Note: the PDK is modified. The flow below ran on ASAP7 with modified .lib files, in which the cells' delays, pin capacitances and power were randomly rescaled. The results are therefore not those of the original ASAP7. The other PDK files (.lef, .gds, wire RC) are unchanged.

$ cat src/rtl/placar_pkg.sv
// Shared definitions for the scoreboard accumulator: per-channel FSM encoding
// and the latched operation record.
package placar_pkg;
    typedef enum logic [1:0] {
        S_INIT    = 2'b00,
        S_IDLE    = 2'b01,
        S_APPLY   = 2'b10,
        S_RELEASE = 2'b11
    } state_t;

    localparam logic OP_ADD = 1'b0;
    localparam logic OP_SUB = 1'b1;

    typedef struct packed {
        logic       mode;
        logic [1:0] val;
    } op_t;
endpackage

$ cat src/rtl/placar_canal.sv
// One score channel: press-once FSM, operation latch and saturating add/sub
// clipped to [0, MAX_SCORE].
module placar_canal
    import placar_pkg::*;
#(
    parameter int W         = 8,
    parameter int MAX_SCORE = 199
) (
    input  logic         clk,
    input  logic         rst,
    input  logic         btn_n,
    input  logic [1:0]   value,
    input  logic         sub,
    input  logic         clr,
    output logic [W-1:0] tot,
    output logic         sat,
    output logic         busy
);
    localparam logic [W:0] MAX_EXT = (W+1)'(MAX_SCORE);

    state_t       state_q, state_d;
    logic [W-1:0] tot_q, tot_d;
    logic         sat_q, sat_d;
    op_t          op_q, op_d;
    logic [W:0]   res;

    // Returns {clipped, new_score}; arithmetic is one bit wider than the score.
    function automatic logic [W:0] sat_apply(input logic [W-1:0] cur, input op_t op);
        logic [W:0] ext_cur;
        logic [W:0] ext_v;
        logic [W:0] sum;
        ext_cur = {1'b0, cur};
        ext_v   = {{(W-1){1'b0}}, op.val};
        sum     = ext_cur + ext_v;
        if (op.mode == OP_ADD) begin
            if (sum > MAX_EXT) return {1'b1, MAX_EXT[W-1:0]};
            return {1'b0, sum[W-1:0]};
        end
        if (ext_v > ext_cur) return {1'b1, {W{1'b0}}};
        return {1'b0, cur - W'(op.val)};
    endfunction

    always_ff @(posedge clk or posedge rst) begin
        if (rst) begin
            state_q <= S_INIT;
            tot_q   <= '0;
            sat_q   <= 1'b0;
        end else begin
            state_q <= state_d;
            tot_q   <= tot_d;
            sat_q   <= sat_d;
        end
    end

    // The op latch only matters after an S_IDLE press, so it needs no reset.
    always_ff @(posedge clk) begin
        op_q <= op_d;
    end

    always_comb begin
        state_d = state_q;
        tot_d   = tot_q;
        sat_d   = 1'b0;
        op_d    = op_q;
        res     = sat_apply(tot_q, op_q);
        if (clr) begin
            state_d = S_INIT;
            tot_d   = '0;
        end else begin
            case (state_q)
                S_INIT: begin
                    tot_d   = '0;
                    state_d = S_IDLE;
                end
                S_IDLE: begin
                    if (!btn_n) begin
                        state_d = S_APPLY;
                        op_d    = {sub, value};
                    end
                end
                S_APPLY: begin
                    tot_d   = res[W-1:0];
                    sat_d   = res[W];
                    state_d = S_RELEASE;
                end
                S_RELEASE: begin
                    if (btn_n) state_d = S_IDLE;
                end
                default: state_d = S_INIT;
            endcase
        end
    end

    always_comb begin
        tot  = tot_q;
        sat  = sat_q;
        busy = (state_q == S_APPLY) || (state_q == S_RELEASE);
    end
endmodule

$ cat src/rtl/placar_acumulador_multicanal.sv
// N-channel scoreboard accumulator: independent placar_canal instances with
// per-channel slices of the packed input/output vectors.
module placar_acumulador_multicanal
    import placar_pkg::*;
#(
    parameter int N_CH      = 2,
    parameter int W         = 8,
    parameter int MAX_SCORE = 199
) (
    input  logic              clk,
    input  logic              rst,
    input  logic [N_CH-1:0]   btn_n,
    input  logic [2*N_CH-1:0] value,
    input  logic [N_CH-1:0]   sub,
    input  logic              clr,
    output logic [W*N_CH-1:0] tot,
    output logic [N_CH-1:0]   sat,
    output logic [N_CH-1:0]   busy
);
    if (MAX_SCORE > (2**W) - 1) begin : g_bad_max
        $error("MAX_SCORE does not fit in W bits");
    end

    for (genvar i = 0; i < N_CH; i++) begin : g_ch
        placar_canal #(
            .W        (W),
            .MAX_SCORE(MAX_SCORE)
        ) u_canal (
            .clk  (clk),
            .rst  (rst),
            .btn_n(btn_n[i]),
            .value(value[2*i +: 2]),
            .sub  (sub[i]),
            .clr  (clr),
            .tot  (tot[W*i +: W]),
            .sat  (sat[i]),
            .busy (busy[i])
        );
    end
endmodule
$ cat config.mk
export PLATFORM = asap7
export DESIGN_NAME = placar_acumulador_multicanal
export DESIGN_NICKNAME = d
export VERILOG_FILES = /design/src/rtl/placar_pkg.sv /design/src/rtl/placar_canal.sv /design/src/rtl/placar_acumulador_multicanal.sv
export SDC_FILE = /design/constraint.sdc
export NUM_CORES = 1
export LEC_CHECK = 0
export BC_NLDM_LIB_FILES = /design/modified/asap7sc7p5t_AO_RVT_FF_nldm_211120.lib /design/modified/asap7sc7p5t_INVBUF_RVT_FF_nldm_220122.lib /design/modified/asap7sc7p5t_OA_RVT_FF_nldm_211120.lib /design/modified/asap7sc7p5t_SIMPLE_RVT_FF_nldm_211120.lib /design/modified/asap7sc7p5t_SEQ_RVT_FF_nldm_220123.lib
export BUFFER_PORTS_ARGS = -buffer_cell BUFx2_ASAP7_75t_R
export CAP_MARGIN = 25
export CORE_ASPECT_RATIO = 1.1
export CORE_MARGIN = 1
export CORE_UTILIZATION = 40
export CORNER = BC
export CTS_CLUSTER_SIZE = 30
export DETAILED_ROUTE_END_ITERATION = 16
export PLACE_DENSITY_LB_ADDON = 0.3
export SLEW_MARGIN = 5
export SYNTH_ARGS = -nofsm -noshare
export SYNTH_HDL_FRONTEND = slang
export SYNTH_SLANG_ARGS = --single-unit
$ cat constraint.sdc
# times in ps, capacitances in fF
create_clock -name clk -period 150 [get_ports clk]
set_input_delay 37.5 -clock clk [delete_from_list [all_inputs] [get_ports clk]]
set_output_delay 37.5 -clock clk [all_outputs]
set_load 1 [all_outputs]
$ cat asap7_excerpts/config.mk
# Some lines of asap7/config.mk
# The design's config.mk overrides what is set with ?=.
export DONT_USE_CELLS          = *x1p*_ASAP7* *xp*_ASAP7*
export DONT_USE_CELLS          += SDF* ICG*
export PLACE_DENSITY ?= 0.60
export MIN_ROUTING_LAYER       ?= M2
export MIN_CLK_ROUTING_LAYER   ?= M4
export MAX_ROUTING_LAYER       ?= M7
$ cat asap7_excerpts/tech.lef
# Some lines of asap7/lef/asap7_tech_1x_201209.lef
LAYER M2
  TYPE ROUTING ;
  DIRECTION HORIZONTAL ;
  WIDTH 0.018 ;
  PITCH 0.045 0.036 ;
END M2
LAYER M3
  TYPE ROUTING ;
  DIRECTION VERTICAL ;
  PITCH 0.036 ;
  WIDTH 0.018 ;
END M3
LAYER M4
  TYPE ROUTING ;
  DIRECTION HORIZONTAL ;
  PITCH 0.048 ;
  WIDTH 0.024 ;
END M4
LAYER M5
  TYPE ROUTING ;
  DIRECTION VERTICAL ;
  PITCH 0.048 ;
  WIDTH 0.024 ;
END M5
LAYER M6
  TYPE ROUTING ;
  DIRECTION HORIZONTAL ;
  PITCH 0.064 ;
  WIDTH 0.032 ;
END M6
LAYER M7
  TYPE ROUTING ;
  DIRECTION VERTICAL ;
  PITCH 0.064 ;
  WIDTH 0.032 ;
  TYPE ROUTING ;
  DIRECTION VERTICAL ;
END M7
# Some lines of asap7/lef/asap7sc7p5t_28_R_1x_220121a.lef
SITE asap7sc7p5t
  CLASS CORE ;
  SIZE 0.054 BY 0.270 ;
END asap7sc7p5t
$ cat asap7_excerpts/setRC.tcl
# Some lines of asap7/setRC.tcl
# kohm/um and fF/um, for estimates until the routed wires are extracted.
set_layer_rc -layer M2 -resistance 4.62311E-02 -capacitance 1.84542E-01
set_layer_rc -layer M3 -resistance 3.63251E-02 -capacitance 1.53955E-01
set_layer_rc -layer M4 -resistance 2.03083E-02 -capacitance 1.89434E-01
set_layer_rc -layer M5 -resistance 1.93005E-02 -capacitance 1.71593E-01
set_layer_rc -layer M6 -resistance 1.18619E-02 -capacitance 1.76146E-01
set_layer_rc -layer M7 -resistance 1.25311E-02 -capacitance 1.47030E-01
set_wire_rc -signal -resistance 3.23151E-02 -capacitance 1.73323E-01
set_wire_rc -clock -resistance 5.13971E-02 -capacitance 1.44549E-01
$ cat asap7_excerpts/modified/cells.lib
/* Modified .lib (not the original ASAP7 values) */
/* An excerpt, not the whole library; the values are the modified ones that the flow read. Cells:
   for some kinds of gate, the type with the most instances after synthesis of run 1. It also covers
   part of the worst setup path after synthesis of run 1. Delay tables are given for some arcs of
   that path, cut to the rows and columns near its slews and loads. Of an arc's conditions, only
   those that set its delay on the path are kept. The other tables are samples, cut to their first
   index points. All files have the units and conditions of the first. Everything else is left out.
   */
/* /design/modified/asap7sc7p5t_AO_RVT_FF_nldm_211120.lib (modified) */
library (asap7sc7p5t_AO_RVT_FF_nldm_211120) {
  delay_model : table_lookup;
  capacitive_load_unit (1,ff);
  leakage_power_unit : "1pW";
  time_unit : "1ps";
  voltage_unit : "1V";
  nom_voltage : 0.77;
  lu_table_template (delay_template_7x7_x1) {
    variable_1 : input_net_transition;
    variable_2 : total_output_net_capacitance;
  }
  power_lut_template (power_template_7x7_x1) {
    variable_1 : input_transition_time;
    variable_2 : total_output_net_capacitance;
  }
  cell (AO21x1_ASAP7_75t_R) {
    area : 0.08748;
    leakage_power () {
      value : 86.936;
    }
    pin (Y) {
      direction : output;
      function : "(A1 * A2) + (B)";
      max_capacitance : 46.08;
      internal_power () {
        related_pin : "B";
        when : "(!A1 * !A2)";
        rise_power (power_template_7x7_x1) {
          index_1 ("5, 10, 20");
          index_2 ("0.72, 1.44");
          values ( \
            "0.135774, 0.142161", \
            "0.129254, 0.13451", \
            "0.125437, 0.130202" \
          );
        }
      }
    }
    pin (A1) {
      direction : input;
      capacitance : 0.551807;
    }
    pin (A2) {
      direction : input;
      capacitance : 0.564414;
    }
    pin (B) {
      direction : input;
      capacitance : 0.564672;
    }
  }
  cell (AO32x1_ASAP7_75t_R) {
    area : 0.11664;
    pin (Y) {
      direction : output;
      function : "(A1 * A2 * A3) + (B1 * B2)";
      max_capacitance : 46.08;
      timing () {
        related_pin : "A3";
        timing_sense : positive_unate;
        timing_type : combinational;
        when : "(A1 * A2 * B1 * !B2)";
        cell_fall (delay_template_7x7_x1) {
          index_1 ("10, 20");
          index_2 ("0.72, 1.44, 2.88");
          values ( \
            "15.8602, 17.5685, 20.4144", \
            "17.5228, 19.2316, 22.0717" \
          );
        }
      }
    }
    pin (A1) {
      direction : input;
      capacitance : 0.49478;
    }
    pin (A2) {
      direction : input;
      capacitance : 0.418066;
    }
    pin (A3) {
      direction : input;
      capacitance : 0.460529;
    }
    pin (B1) {
      direction : input;
      capacitance : 0.432459;
    }
    pin (B2) {
      direction : input;
      capacitance : 0.394349;
    }
  }
}
/* /design/modified/asap7sc7p5t_INVBUF_RVT_FF_nldm_220122.lib (modified) */
library (asap7sc7p5t_INVBUF_RVT_FF_nldm_211120) {
  lu_table_template (delay_template_7x7_x1) {
    variable_1 : input_net_transition;
    variable_2 : total_output_net_capacitance;
  }
  power_lut_template (power_template_7x7_x1) {
    variable_1 : input_transition_time;
    variable_2 : total_output_net_capacitance;
  }
  cell (BUFx2_ASAP7_75t_R) {
    area : 0.0729;
    leakage_power () {
      value : 124.379;
    }
    pin (Y) {
      direction : output;
      function : "A";
      max_capacitance : 92.16;
      timing () {
        related_pin : "A";
        timing_sense : positive_unate;
        timing_type : combinational;
        cell_rise (delay_template_7x7_x1) {
          index_1 ("5, 10");
          index_2 ("1.44, 2.88, 5.76");
          values ( \
            "11.293, 13.3283, 16.9373", \
            "12.65, 14.6801, 18.2912" \
          );
        }
      }
    }
    pin (A) {
      direction : input;
      capacitance : 0.525108;
    }
  }
  cell (INVx1_ASAP7_75t_R) {
    area : 0.04374;
    leakage_power () {
      value : 32.29;
    }
    pin (Y) {
      direction : output;
      function : "!A";
      max_capacitance : 46.08;
      timing () {
        related_pin : "A";
        timing_sense : negative_unate;
        timing_type : combinational;
        cell_fall (delay_template_7x7_x1) {
          index_1 ("10, 20, 40");
          index_2 ("2.88, 5.76");
          values ( \
            "8.52727, 13.4809", \
            "10.7692, 15.9369", \
            "14.0207, 20.4374" \
          );
        }
      }
      internal_power () {
        related_pin : "A";
        rise_power (power_template_7x7_x1) {
          index_1 ("5, 10");
          index_2 ("0.72, 1.44, 2.88");
          values ( \
            "0.201387, 0.20741, 0.212352", \
            "0.193901, 0.197526, 0.201195" \
          );
        }
      }
    }
    pin (A) {
      direction : input;
      capacitance : 0.779436;
    }
  }
}
/* /design/modified/asap7sc7p5t_OA_RVT_FF_nldm_211120.lib (modified) */
library (asap7sc7p5t_OA_RVT_FF_nldm_211120) {
  lu_table_template (delay_template_7x7_x1) {
    variable_1 : input_net_transition;
    variable_2 : total_output_net_capacitance;
  }
  cell (OA21x2_ASAP7_75t_R) {
    area : 0.10206;
    leakage_power () {
      value : 139.704;
    }
    pin (Y) {
      direction : output;
      function : "(A1 * B) + (A2 * B)";
      max_capacitance : 92.16;
    }
    pin (A1) {
      direction : input;
      capacitance : 0.488502;
    }
    pin (A2) {
      direction : input;
      capacitance : 0.512307;
    }
    pin (B) {
      direction : input;
      capacitance : 0.502694;
    }
  }
  cell (OA22x2_ASAP7_75t_R) {
    area : 0.1458;
    pin (Y) {
      direction : output;
      function : "(A1 * B1) + (A1 * B2) + (A2 * B1) + (A2 * B2)";
      max_capacitance : 92.16;
      timing () {
        related_pin : "B1";
        timing_sense : positive_unate;
        timing_type : combinational;
        when : "(A1 * A2 * !B2)";
        cell_fall (delay_template_7x7_x1) {
          index_1 ("5, 10");
          index_2 ("1.44, 2.88");
          values ( \
            "16.0483, 18.1848", \
            "17.019, 19.1578" \
          );
        }
      }
    }
    pin (A1) {
      direction : input;
      capacitance : 0.482543;
    }
    pin (A2) {
      direction : input;
      capacitance : 0.513177;
    }
    pin (B1) {
      direction : input;
      capacitance : 0.44493;
    }
    pin (B2) {
      direction : input;
      capacitance : 0.488383;
    }
  }
}
/* /design/modified/asap7sc7p5t_SIMPLE_RVT_FF_nldm_211120.lib (modified) */
library (asap7sc7p5t_SIMPLE_RVT_FF_nldm_250407) {
  lu_table_template (delay_template_7x7) {
    variable_1 : input_net_transition;
    variable_2 : total_output_net_capacitance;
  }
  cell (AND3x1_ASAP7_75t_R) {
    area : 0.08748;
    cell_leakage_power : 139.282;
    leakage_power () {
      value : 139.282;
    }
    pin (Y) {
      direction : output;
      function : "(A * B * C)";
      max_capacitance : 46.08;
    }
    pin (A) {
      direction : input;
      capacitance : 0.685988;
    }
    pin (B) {
      direction : input;
      capacitance : 0.643069;
    }
    pin (C) {
      direction : input;
      capacitance : 0.677688;
    }
  }
  cell (AND5x2_ASAP7_75t_R) {
    area : 0.2916;
    pin (Y) {
      direction : output;
      function : "(A * B * C * D * E)";
      max_capacitance : 368.64;
      timing () {
        related_pin : "E";
        timing_sense : positive_unate;
        timing_type : combinational;
        cell_rise (delay_template_7x7) {
          index_1 ("5, 10, 20");
          index_2 ("5.76, 11.52");
          values ( \
            "23.3352, 29.2416", \
            "23.8664, 29.7751", \
            "24.6676, 30.576" \
          );
        }
      }
    }
    pin (A) {
      direction : input;
      capacitance : 1.14096;
    }
    pin (B) {
      direction : input;
      capacitance : 1.09053;
    }
    pin (C) {
      direction : input;
      capacitance : 1.12391;
    }
    pin (D) {
      direction : input;
      capacitance : 1.08894;
    }
    pin (E) {
      direction : input;
      capacitance : 1.07664;
    }
  }
  cell (FAx1_ASAP7_75t_R) {
    area : 0.20412;
    cell_leakage_power : 178.879;
    leakage_power () {
      value : 178.879;
    }
    pin (CON) {
      direction : output;
      function : "(!A * !B) + (!A * !CI) + (!B * !CI)";
      max_capacitance : 46.08;
      timing () {
        related_pin : "A";
        timing_sense : negative_unate;
        timing_type : combinational;
        when : "(B * !CI)";
        cell_rise (delay_template_7x7) {
          index_1 ("10, 20");
          index_2 ("1.44, 2.88, 5.76");
          values ( \
            "18.6172, 25.8911, 40.3325", \
            "21.0201, 28.3124, 42.7888" \
          );
        }
      }
    }
    pin (SN) {
      direction : output;
      function : "(A * B * !CI) + (A * !B * CI) + (!A * B * CI) + (!A * !B * !CI)";
      max_capacitance : 46.08;
    }
    pin (A) {
      direction : input;
      capacitance : 2.34977;
    }
    pin (B) {
      direction : input;
      capacitance : 2.57828;
    }
    pin (CI) {
      direction : input;
      capacitance : 1.89898;
    }
  }
  cell (NAND2x1_ASAP7_75t_R) {
    area : 0.08748;
    cell_leakage_power : 81.7855;
    leakage_power () {
      value : 81.7855;
    }
    pin (Y) {
      direction : output;
      function : "(!A) + (!B)";
      max_capacitance : 46.08;
      timing () {
        related_pin : "A";
        timing_sense : negative_unate;
        timing_type : combinational;
        cell_rise (delay_template_7x7) {
          index_1 ("5, 10, 20");
          index_2 ("0.72, 1.44, 2.88");
          values ( \
            "4.88561, 6.14704, 8.59906", \
            "5.91821, 7.18717, 9.65588", \
            "7.74541, 9.25527, 11.8213" \
          );
        }
      }
    }
    pin (A) {
      direction : input;
      capacitance : 0.981872;
    }
    pin (B) {
      direction : input;
      capacitance : 0.9833;
    }
  }
  cell (NOR2x1_ASAP7_75t_R) {
    area : 0.08748;
    cell_leakage_power : 73.3966;
    leakage_power () {
      value : 73.3966;
    }
    pin (Y) {
      direction : output;
      function : "(!A * !B)";
      max_capacitance : 46.08;
      timing () {
        related_pin : "A";
        timing_sense : negative_unate;
        timing_type : combinational;
        cell_fall (delay_template_7x7) {
          index_1 ("10, 20, 40");
          index_2 ("0.72, 1.44");
          values ( \
            "8.3051, 10.0711", \
            "10.5531, 12.7917", \
            "13.5844, 16.5303" \
          );
        }
      }
    }
    pin (A) {
      direction : input;
      capacitance : 1.01318;
    }
    pin (B) {
      direction : input;
      capacitance : 1.0269;
    }
  }
  cell (OR3x1_ASAP7_75t_R) {
    area : 0.08748;
    cell_leakage_power : 101.201;
    leakage_power () {
      value : 101.201;
    }
    pin (Y) {
      direction : output;
      function : "(A) + (B) + (C)";
      max_capacitance : 46.08;
      timing () {
        related_pin : "A";
        timing_sense : positive_unate;
        timing_type : combinational;
        cell_rise (delay_template_7x7) {
          index_1 ("5, 10, 20");
          index_2 ("0.72, 1.44");
          values ( \
            "5.39219, 6.51569", \
            "6.15179, 7.27672", \
            "7.18934, 8.33047" \
          );
        }
      }
    }
    pin (A) {
      direction : input;
      capacitance : 0.634084;
    }
    pin (B) {
      direction : input;
      capacitance : 0.594791;
    }
    pin (C) {
      direction : input;
      capacitance : 0.62688;
    }
  }
  cell (TIEHIx1_ASAP7_75t_R) {
    area : 0.04374;
    cell_leakage_power : 0.934034;
    leakage_power () {
      value : 0.934034;
    }
    pin (H) {
      direction : output;
      function : "1";
    }
  }
  cell (XNOR2x2_ASAP7_75t_R) {
    area : 0.16038;
    cell_leakage_power : 270.139;
    leakage_power () {
      value : 270.139;
    }
    pin (Y) {
      direction : output;
      function : "(A * B) + (!A * !B)";
      max_capacitance : 92.16;
      timing () {
        related_pin : "A";
        timing_sense : non_unate;
        timing_type : combinational;
        cell_rise (delay_template_7x7) {
          index_1 ("5, 10, 20");
          index_2 ("1.44, 2.88");
          values ( \
            "14.5147, 16.1019", \
            "15.3235, 16.9144", \
            "16.739, 18.328" \
          );
        }
      }
    }
    pin (A) {
      direction : input;
      capacitance : 1.26622;
    }
    pin (B) {
      direction : input;
      capacitance : 1.18678;
    }
  }
}
/* /design/modified/asap7sc7p5t_SEQ_RVT_FF_nldm_220123.lib (modified) */
library (asap7sc7p5t_SEQ_RVT_FF_nldm_220123) {
  lu_table_template (delay_template_7x7) {
    variable_1 : input_net_transition;
    variable_2 : total_output_net_capacitance;
  }
  power_lut_template (passive_power_template_7x1) {
    variable_1 : input_transition_time;
  }
  cell (DFFASRHQNx1_ASAP7_75t_R) {
    area : 0.37908;
    leakage_power () {
      value : 291.727;
    }
    pin (QN) {
      direction : output;
      function : "IQN";
      max_capacitance : 46.08;
      timing () {
        related_pin : "CLK";
        timing_sense : non_unate;
        timing_type : rising_edge;
        cell_rise (delay_template_7x7) {
          index_1 ("5, 10, 20");
          index_2 ("1.44, 2.88, 5.76, 11.52");
          values ( \
            "38.0473, 43.5271, 52.6244, 68.0996", \
            "39.4809, 44.9634, 54.0588, 69.5688", \
            "42.0266, 47.5086, 56.6069, 72.1111" \
          );
        }
      }
    }
    pin (CLK) {
      direction : input;
      capacitance : 0.503152;
      internal_power () {
        when : "(!D * !RESETN * !SETN * !QN)";
        rise_power (passive_power_template_7x1) {
          index_1 ("5, 10, 20");
          values ( \
            "0.47499, 0.468117, 0.46146" \
          );
        }
      }
    }
    pin (D) {
      direction : input;
      capacitance : 0.623429;
    }
    pin (RESETN) {
      direction : input;
      capacitance : 0.802909;
    }
    pin (SETN) {
      direction : input;
      capacitance : 1.16446;
    }
    ff (IQN,IQNN) {
      clear : "!SETN";
      clocked_on : "CLK";
      next_state : "!D";
      preset : "!RESETN";
    }
  }
}
Results with the modified .lib:
# After elaboration in Yosys (flattened, before gate mapping)
# Cells that the tools add are included.
[totals] word_cells=77 ff_bits=28
[classes] n_lt_le_gt_ge=4 eq_ne=10 add_sub_neg=4 bitwise=3 reduce_logical=10 mux=36
[op_table] cell="$mux W9" n=12
[op_table] cell="$pmux W8 S2" n=2
[op_table] cell="$add A8 B2 Y9" n=2
[op_table] cell="$gt A9 B8 Y1 const B" n=2
[op_table] cell="$gt A2 B8 Y1" n=2
[op_table] cell="$mux W8" n=2
[op_table] cell="$pmux W2 S4" n=2
[op_table] cell="$sub A8 B2 Y8" n=2
[op_table] cell="$mux W1" n=12
[op_table] cell="$mux W2" n=6
[op_table] cell="$ne A3 B3 Y1 const B" n=4
[op_table] cell="$eq A2 B2 Y1 const B" n=4
[op_table] cell="$reduce_and A3 Y1" n=2
[op_table] cell="$reduce_bool A3 Y1" n=2
[op_table] cell="$eq A2 B1 Y1 const B" n=2
[op_table] cell="$logic_not A2 Y1" n=2
[op_table] cell="$reduce_and A2 Y1" n=2
[op_table] cell="$not A1 Y1" n=3
[op_table] cell="$logic_or A1 B1 Y1" n=2

# Depth between registers and ports, before layout
# Gate-level depths: netlist of run 1.
[depth] depth_word=11 ltp_mapped=8

# Modules after synthesis
# From an unflattened synthesis of run 1, not the netlist that was laid out.
[unflattened] hier_cells=216 hier_area_um2=28.198
[by_module_without_submodules] mod="placar_canal" n_inst=2 area_per_inst_um2=14.099 cells_per_inst=108

# Worst setup path after synthesis of run 1
# No wires, ideal clock.
[synth_timing] path_type="reg-to-reg" startpoint="register g_ch[0].u_canal.tot_q[1]" endpoint="register g_ch[0].u_canal.tot_q[3]" setup_slack_ps=-24.9 setup_time_ps=4.8 path_stages_with_launch=8 required_ps=145.2 t_arrival_ps=170.1 path_buffers=0 cell_sequence="DFFASRHQNx1 -> INVx1 -> FAx1 -> AND3x4 -> AND5x2 -> NOR2x1 -> AO32x1 -> OA22x2"
[synth_via] elab_chain_len=11 elab_cells_between_ends=15 classes_between="add/sub (2); order compare (2); mux (11)"
[synth_lines] element="start, declared" line="placar_canal.sv:22" source="logic [W-1:0] tot_q, tot_d;"
[synth_lines] element="start signal, assigned" line="placar_canal.sv:50" source="tot_q <= tot_d;"
[synth_lines] element="$add A8 B2 Y9" line="placar_canal.sv:34" source="sum = ext_cur + ext_v;"
[synth_lines] element="$gt A9 B8 Y1" line="placar_canal.sv:36" source="if (sum > MAX_EXT) return {1'b1, MAX_EXT[W-1:0]};"
[synth_lines] element="$mux W1" line="placar_canal.sv:36"
[synth_lines] element="$mux W1" line="placar_canal.sv:35" source="if (op.mode == OP_ADD) begin"
[synth_lines] element="$mux W9" line="placar_canal.sv:37" source="return {1'b0, sum[W-1:0]};"
[synth_lines] element="$mux W9" line="placar_canal.sv:35"
[synth_lines] element="$mux W9" line="placar_canal.sv:39" source="if (ext_v > ext_cur) return {1'b1, {W{1'b0}}};"
[synth_lines] element="$mux W9" line="placar_canal.sv:40" source="return {1'b0, cur - W'(op.val)};"
[synth_lines] element="$mux W9 (*)" line="placar_canal.sv:39"
[synth_lines] element="$pmux W8 S2 (*)" line="placar_canal.sv:70" source="case (state_q)"
[synth_lines] element="$mux W8 (*)" line="placar_canal.sv:66" source="if (clr) begin"
# Every way passes the cells marked *; elsewhere a longest branch is shown, timed or not. The select of a mux whose other input is x is not followed.
# A chain may end at the register's enable or synchronous reset.

# Worst setup path after layout of run 1
[layout_timing] startpoint="register g_ch[1].u_canal.tot_q[1]" endpoint="register g_ch[1].u_canal.tot_q[6]"
[layout_via] elab_chain_len=11 elab_cells_between_ends=15 classes_between="add/sub (2); order compare (2); mux (11)"
[layout_lines] element="start, declared" line="placar_canal.sv:22"
[layout_lines] element="start signal, assigned" line="placar_canal.sv:50"
[layout_lines] element="$add A8 B2 Y9" line="placar_canal.sv:34"
[layout_lines] element="$gt A9 B8 Y1" line="placar_canal.sv:36"
[layout_lines] element="$mux W1" line="placar_canal.sv:36"
[layout_lines] element="$mux W1" line="placar_canal.sv:35"
[layout_lines] element="$mux W9" line="placar_canal.sv:37"
[layout_lines] element="$mux W9" line="placar_canal.sv:35"
[layout_lines] element="$mux W9" line="placar_canal.sv:39"
[layout_lines] element="$mux W9" line="placar_canal.sv:40"
[layout_lines] element="$mux W9 (*)" line="placar_canal.sv:39"
[layout_lines] element="$pmux W8 S2 (*)" line="placar_canal.sv:70"
[layout_lines] element="$mux W8 (*)" line="placar_canal.sv:66"
# Marked as above.

# Use of the excerpt's cells after synthesis of run 1
[synth_cell_usage] cell="INVx1" n=32 total_area_um2=1.400
[synth_cell_usage] cell="DFFASRHQNx1" n=22 total_area_um2=8.340
[synth_cell_usage] cell="AO21x1" n=18 total_area_um2=1.575
[synth_cell_usage] cell="AND3x1" n=15 total_area_um2=1.312
[synth_cell_usage] cell="NOR2x1" n=15 total_area_um2=1.312
[synth_cell_usage] cell="OR3x1" n=12 total_area_um2=1.050
[synth_cell_usage] cell="BUFx2" n=9 total_area_um2=0.656
[synth_cell_usage] cell="NAND2x1" n=8 total_area_um2=0.700
[synth_cell_usage] cell="XNOR2x2" n=7 total_area_um2=1.123
[synth_cell_usage] cell="AO32x1" n=7 total_area_um2=0.816
[synth_cell_usage] cell="OA21x2" n=6 total_area_um2=0.612
[synth_cell_usage] cell="FAx1" n=4 total_area_um2=0.816
[synth_cell_usage] cell="AND5x2" n=1 total_area_um2=0.292
[synth_cell_usage] cell="OA22x2" n=1 total_area_um2=0.146
[synth_cell_usage] cell="TIEHIx1" n=1 total_area_um2=0.044
[synth_cell_usage] cell="other types (22)" n=67 total_area_um2=8.894
[synth_cell_usage] cell="all cells" n=225 total_area_um2=29.087

# Cell delays on the worst setup path before layout of run 1
# No wires, ideal clock.
[synth_path_start] path_type="reg-to-reg" launch_clk_at_ps=0.0
[synth_path_arcs] cell="DFFASRHQNx1" pins="CLK to QN" edge_in_out="rise to rise" input_slew_ps=0.0 fanout=2 output_load_fF=3.13 arc_delay_ps=42.9
[synth_path_arcs] cell="INVx1" pins="A to Y" edge_in_out="rise to fall" input_slew_ps=27.1 fanout=3 output_load_fF=3.81 arc_delay_ps=13.7
[synth_path_arcs] cell="FAx1" pins="A to CON" edge_in_out="fall to rise" input_slew_ps=18.0 fanout=5 output_load_fF=3.86 arc_delay_ps=32.8
[synth_path_arcs] cell="AND3x4" pins="C to Y" edge_in_out="rise to rise" input_slew_ps=59.3 fanout=7 output_load_fF=5.49 arc_delay_ps=19.0
[synth_path_arcs] cell="AND5x2" pins="E to Y" edge_in_out="rise to rise" input_slew_ps=9.8 fanout=5 output_load_fF=3.98 arc_delay_ps=22.0
[synth_path_arcs] cell="NOR2x1" pins="A to Y" edge_in_out="rise to fall" input_slew_ps=12.9 fanout=2 output_load_fF=0.96 arc_delay_ps=9.6
[synth_path_arcs] cell="AO32x1" pins="A3 to Y" edge_in_out="fall to fall" input_slew_ps=10.4 fanout=1 output_load_fF=0.44 arc_delay_ps=15.3
[synth_path_arcs] cell="OA22x2" pins="B1 to Y" edge_in_out="fall to fall" input_slew_ps=5.4 fanout=1 output_load_fF=0.62 arc_delay_ps=14.9
[synth_path_end] t_arrival_ps=170.1 required_ps=145.2 setup_slack_ps=-24.9

Results with the modified .lib:
==> out/metrics.csv, run 1 <==
metric;value;unit
per-cell routed wire length;1.58;microns
final slew viol count;0;
initial DRC count;49;
Post-CTS Hold Buffers;0;
Least-Margin Pin Slew;47.8;ps
failing checks;negative setup slack;
worst r2r path cells;7;
die width;10.1;microns
M4 usage;1.65;%
largest family of logic cells by synthesized area;simple AND/OR/NAND/NOR gates;
Avg Cell Area, Syn;0.129;sq um
CP most frequent cell;AO22x1;
Fillers;386;
I/O pin total;31;
WL M2;220;microns
GRT busiest layer;M3;
Die Height;10.9;microns
outcome;finished, violations left;
post-synthesis simple-gate area fraction;25.5;%
CP max FO;3;
FF-to-FF Start;g_ch[1].u_canal.tot[1];
setup TNS;-115;ps
origin of the worst min-delay path;sub[1];
M2 usage;14.4;%
Final setup viols;19;
M3 wire length;333;microns
TritonRoute pass-1 iters;2;
post-DP HPWL;441;microns
skew final;3.62;ps
Detailed Route WL;618;microns
Setup WS post-layout;-11.3;ps
site row count;32;
r2r endpoint;g_ch[1].u_canal.tot[6];
Clock Sinks;28;
GRT Util Overall;6.94;%
Syn Inst Count;225;
largest net degree at the start of global routing;23;
# H-tree levels;1;
r2r setup slk;-11;ps
clock latency on the worst-skew pair;35;ps
XOR/XNOR Fraction of Synth Area;3.86;%
Worst Setup End Kind;register;
Hold Path Depth;2;
adder-cell share of the synthesized area;2.81;%
Max Clk Rate;6.20;GHz
GPL Wtd Cong;0.552;
Starting Density;41.6;%
first-pass GRT wire length;1.00;mm
fin util;55.5;%
port bufs;30;
Worst EP required;174;ps
full die area;111;sq um
vias per cell;6.20;
antenna cells;0;
Clock Pin Slew Worst Setup and Hold Paths;33;ps
M4 Routed Length;51;microns
fin crit share;108;%
Congestion Overflow GR;0;
M3 Use GR;15.6;%
Startpoint Class;register;
core area;70.0;sq um
number of global-route vias before repair;2296;
RSZ-0062 raised after global routing;yes;
share of post-route cells with drive strength above 1;44.5;%
nets;342;
Seq/Total Area, Yosys;34.7;%
Fin. Hold Viols;0;
Ys Warns;1;
Seq cells post-synth;28;
Lkg Pwr;0.0367;uW
Top FF cell, synth;DFFASRHQNx1;
DR vias;2418;
crit path kind;register to register;
maxcap violations;0;
Hold Crit Class;input port to register;
total power draw;968;uW
Worst VDD drop;5890;uV
Arr. time, crit path;185;ps
Max-slew headroom;85.1;%
DRC viols;0;
Routed Antenna Nets;0;
fin crit period;161;ps
mapped cell area;29.1;sq um
Yosys cell types;37;
Worst path max stage delay;53;ps
slowest CP cell;DFFASRHQNx1;
PD cells;24900;nW/um^2
post-synthesis compound-gate area fraction;23.0;%
CTS Root Cell;BUFx2;
area grow syn2layout;33.6;%
CTS tree;built;
crit path cell chain;INVx2 -> FAx1 -> AND5x1 -> AND3x2 -> AO21x1 -> AO22x1 -> AO22x1;
CTS Buffer Depth;2;
hold worst-path end;g_ch[1].u_canal.op_q[2];
CTS buffer count;3;
post-synthesis async set-or-reset flop share;78.6;%
worst max path at each step:
stage                                  startpoint                      to  slack [ps]
after global routing       g_ch[1].u_canal.tot[1]  g_ch[1].u_canal.tot[6]         -18
final                      g_ch[1].u_canal.tot[1]  g_ch[1].u_canal.tot[6]         -11
after global placement    g_ch[0].u_canal.op_q[0]  g_ch[0].u_canal.tot[3]         -10
after CTS                  g_ch[1].u_canal.tot[1]  g_ch[1].u_canal.tot[6]         -12
after detailed placement  g_ch[0].u_canal.op_q[0]  g_ch[0].u_canal.tot[3]          -9
after floorplan            g_ch[0].u_canal.tot[1]  g_ch[0].u_canal.tot[3]         -18
worst max-delay path, delay by kind of cell (launching register included):
family                   cells  cell delay, ps
flip-flops                   1              53
AND/OR/NAND/NOR              2              38
AO/OA/AOI/OAI                3              28
adder cells (fa/ha/maj)      1              23
buffers and inverters        1               9
per-layer routing:
layer | vias to the layer above | part of all wire (%)
M1 | 942 | -
M2 | 1331 | 36
M3 | 127 | 54
M4 | 18 | 8.3
M5 | 0 | 2.1
M6 | 0 | 0
M7 | - | 0
cell families after synthesis:
| group | after synthesis |
|---|---|
| and+or+nand+nor | 78 |
| AOI/OAI and AO/OA | 58 |
| buffers and inverters | 49 |
| DFF | 28 |
| xor gates and xnor gates | 7 |
| adders and majority gates | 4 |
| other | 1 |
sequential cells by signal (all words and copies together), names as in the netlist:
| register | cells |
|---|---|
| g_ch.u_canal.op_q | 6 |
| g_ch.u_canal.sat | 2 |
| g_ch.u_canal.state_q | 4 |
| g_ch.u_canal.tot | 16 |
power by group:
part | internal, uW | switching, uW
logic | 288 | 197
clock network | 37.0 | 91.9
registers | 326 | 28.5
total | 651 | 317
layout make-up:
cell class / instances / area [sq um] / share of cell area [%]
clock inverters: 1 / 0.0729 / 0.188
repair buffers: 92 / 7.90 / 20.3
multi-input cells: 147 / 16.1 / 41.5
inverters: 33 / 1.62 / 4.16
clock buffers: 3 / 0.219 / 0.563
flip-flops and latches: 28 / 10.1 / 26.0
tie cells: 22 / 0.962 / 2.48
well taps: 64 / 1.87 / 4.80
metrics by stage:
step | setup slack (ps) | cell area [sq um] | cells | hold slack [ps]
6_report | -11.3 | 38.9 | 390 | 7.45
5_1_grt | -17.7 | 38.9 | 390 | 6.27
4_1_cts | -11.6 | 38.2 | 384 | 6.66
3_5_place_dp | -9.13 | 35.6 | 356 | 47.7
3_3_place_gp | -10.0 | 35.6 | 356 | 47.5
2_1_floorplan | -18.5 | 30.1 | 246 | 37.6
cells in the final DEF (no fill, tap or decap), types with 2 or more instances in the layout:
cell type,instances
BUFx3,67
BUFx2,25
INVx1,24
DFFASRHQNx1,22
TIEHIx1,22
AO21x1,18
NOR2x1,15
AND3x1,13
OR3x1,12
AND2x2,10
INVx2,8
NAND2x1,8
AO32x1,7
XNOR2x2,7
AO22x1,7
OA21x2,6
OR2x2,6
AOI21x1,6
DFFHQNx1,5
AO221x1,4
AND4x1,4
FAx1,4
OA211x2,3
BUFx6f,3
NOR3x1,2
OAI22x1,2
AND3x2,2
cells in the mapped netlist (2+ instances only):
cell,instances,share of area [%]
XNOR2x2,7,3.9
NOR2x1,15,4.5
DFFHQNx1,6,6.0
BUFx3,4,1.2
FAx1,4,2.8
NAND2x1,8,2.4
DFFASRHQNx1,22,29
OR3x1,12,3.6
OA21x2,6,2.1
OR2x2,6,1.8
AND4x1,4,1.4
AO21x1,18,5.4
BUFx6f,2,1.0
AO22x1,7,3.2
AND2x2,11,3.3
NOR3x1,2,1.1
BUFx2,9,2.3
AO221x1,4,2.0
INVx1,32,4.8
AO32x1,7,2.8
AOI21x1,6,2.4
OA211x2,3,1.2
OAI22x1,2,1.0
AND3x1,15,4.5
repair_timing:
| item | in CTS | in global routing |
|---|---|---|
| gates cloned | 0 | 0 |
| pin swaps | 22 | 13 |
| setup buffers | 24 | 9 |
| setup endpoints to repair | 34 | 29 |
| gates resized for setup | 12 | 7 |
No activity file was read; power rests on OpenSTA's default activity.
==> run 2: changes to the inputs <==
--- a/config.mk
+++ b/config.mk
@@ -14,6 +14,7 @@
 export CORNER = BC
 export CTS_CLUSTER_SIZE = 30
 export DETAILED_ROUTE_END_ITERATION = 16
+export GPL_TIMING_DRIVEN = 0
 export PLACE_DENSITY_LB_ADDON = 0.3
 export SLEW_MARGIN = 5
 export SYNTH_ARGS = -nofsm -noshare
Results with the modified .lib:
==> run 2 against run 1 <==
The flow still finishes with violations (negative setup slack). Cell area fell by 1.0%. Maximum frequency fell by 4.1%. Via count fell by 2.4%. Cell count fell by 3.1%. Critical endpoint is now g_ch[1].u_canal.tot[5].
==> out/metrics.csv, run 2 (synthesis gave the netlist of run 1 again) <==
metric;value;unit;change
sequential share of power;37.0;%;+0.4 points
CTS Buffer Depth;2;;unchanged
Die Height;10.9;microns;unchanged
antenna cells;0;;unchanged
Detailed Route WL;623;microns;+0.81%
area grow syn2layout;32.3;%;
setup TNS;-195;ps;-80.3 ps
CP max FO;3;;unchanged
skew final;3.60;ps;-0.0139 ps
nets;330;;-3.5%
Clock Pin Slew Worst Setup and Hold Paths;34;ps;about the same
first-pass GRT wire length;1.01;mm;+0.90%
DRC viols;0;;unchanged
site row count;32;;unchanged
Startpoint Class;register;;
failing checks;negative setup slack;;
fin crit period;168;ps;+6.93 ps
Least-Margin Pin Slew;112;ps;+64.3 ps
Max Clk Rate;5.94;GHz;-4.1%
top routing layer used;M5;;
die width;10.1;microns;unchanged
full die area;111;sq um;unchanged
Internal;633;uW;-2.8%
port bufs;29;;-3.3%
maxcap violations;0;;unchanged
core area;70.0;sq um;unchanged
crit path kind;register to register;;
commonest non-fill, non-tap cell in the layout;BUFx3;;
origin of the worst min-delay path;value[1];;
FF-to-FF Start;g_ch[1].u_canal.tot[1];;
Clk pwr share;13.8;%;+0.5 points
CTS Root Cell;BUFx2;;
final non-filler cell total;378;;-3.1%
final slew viol count;0;;unchanged
WL M2;225;microns;+2.3%
r2r setup slk;-18;ps;-7 ps
GRT Util Overall;7.07;%;+0.13 points
Max-slew headroom;65.0;%;-20 points
Hold WS;6.99;ps;-0.459 ps
worst slack, placed;-27.3;ps;-18.2 ps
CTS buffer count;3;;unchanged
PD cells;24700;nW/um^2;-0.78%
Fin. Hold Viols;0;;unchanged
CTS tree;built;;
per-cell routed wire length;1.65;microns;+4.0%
clock latency on the worst-skew pair;35;ps;about the same
Congestion Overflow GR;0;;unchanged
I/O pin total;31;;unchanged
M3 wire length;338;microns;+1.5%
outcome;finished, violations left;;
combinational power share;49.2;%;-0.9 points
TritonRoute pass-1 iters;4;;+2
# H-tree levels;1;;unchanged
most frequent cells in the layout;BUFx3, BUFx2, INVx1;;
Hold Path Depth;2;;unchanged
Final setup viols;21;;+2
max FFs per register;16;;unchanged
fin util;55.0;%;-0.56 points
Post-Place Cells;339;;-4.8%
Starting Density;41.6;%;unchanged
sw power;318;uW;+0.29%
worst r2r path cells;8;;+1
M4 Routed Length;39;microns;-24%
Setup WS post-layout;-18.2;ps;-6.93 ps
DR vias;2360;;-2.4%
initial DRC count;57;;+16%
Hold Crit Class;input port to register;;
r2r endpoint;g_ch[1].u_canal.tot[5];;
vias per cell;6.24;;+0.70%
Clock Sinks;28;;unchanged
Routed Antenna Nets;0;;unchanged
Worst EP required;173;ps;about the same
share of post-route cells with drive strength above 1;43.0;%;-1.5 points
RSZ-0062 raised after global routing;yes;;
post-DP HPWL;421;microns;-4.5%
largest net degree at the start of global routing;23;;unchanged
fin crit share;112;%;+4.6 points
switch share;33.5;%;+0.69 points
Worst VDD drop;5660;uV;-4.0%
hold worst-path end;g_ch[0].u_canal.op_q[1];;
number of global-route vias before repair;2248;;-2.1%
Lkg Pwr;0.0369;uW;+0.31%
Worst Setup End Kind;register;;
GPL Wtd Cong;0.535;;-3.1%
Arr. time, crit path;192;ps;+6 ps
-- run 2: cell types whose count changed in the layout (fill, tap and decap cells not counted), sizes merged --
cell,change
BUF,-12
-- run 2: timing repair --
item	CTS	global route
gates resized for setup	22	11
hold endpoints to repair	0	0
pin swaps	18	12
hold buffers	0	0
endpoints found under the setup margin	34	31
setup buffers	34	8
cloned	0	0
-- run 2: worst max path at each step --
stage          depth (start not counted)                   start                      to  slack (ps)
3_5_place_dp                           7  g_ch[0].u_canal.tot[1]  g_ch[0].u_canal.tot[3]         -27
5_1_grt                                9  g_ch[1].u_canal.tot[0]  g_ch[1].u_canal.tot[5]         -24
4_1_cts                                9  g_ch[1].u_canal.tot[0]  g_ch[1].u_canal.tot[5]         -16
6_report                               8  g_ch[1].u_canal.tot[1]  g_ch[1].u_canal.tot[5]         -18
2_1_floorplan                          7  g_ch[0].u_canal.tot[1]  g_ch[0].u_canal.tot[3]         -18
3_3_place_gp                           7  g_ch[0].u_canal.tot[1]  g_ch[0].u_canal.tot[3]         -27
-- run 2: per-stage QoR --
stage	power [uW]	area [sq um]
2_1_floorplan	690	30.1
3_3_place_gp	733	34.1
3_5_place_dp	736	34.1
4_1_cts	949	38.3
5_1_grt	981	38.5
6_report	951	38.5
-- run 2: layout make-up --
cell class                 count  area [sq um]
fill                         386          31.5
buffer                        11          1.14
inverter                      33          1.68
sequential                    28          10.1
multi-input combinational    147          16.4
tie                           22         0.962
tap                           64          1.87
clock buffer                   3         0.219
clock inverter                 1        0.0729
timing repair buffer          69          6.04
-- run 2: power by group through the flow --
| stage | clock network (uW) | logic (uW) | registers [uW] |
|---|---|---|---|
| floorplan | 0 | 330 | 361 |
| global placement | 0 | 369 | 364 |
| detailed placement | 0 | 372 | 364 |
| CTS | 133 | 465 | 351 |
| global route | 142 | 484 | 355 |
| finish | 131 | 468 | 352 |
-- run 2: critical path, cell delays in order, from the launching register on --
cell and delay [ps]:
DFFASRHQNx1 54, INVx2 10, FAx1 21, BUFx3 17
AND3x4 15, NAND2x2 4, XNOR2x2 13, AO22x1 10
AO32x1 12
-- run 2: metal layers --
metal	track usage (%)	vias to the layer above
M3	15.0	100
M5	1.95	0
M7	0	-
M1	-	918
M6	0	0
M2	15.4	1324
M4	1.80	18
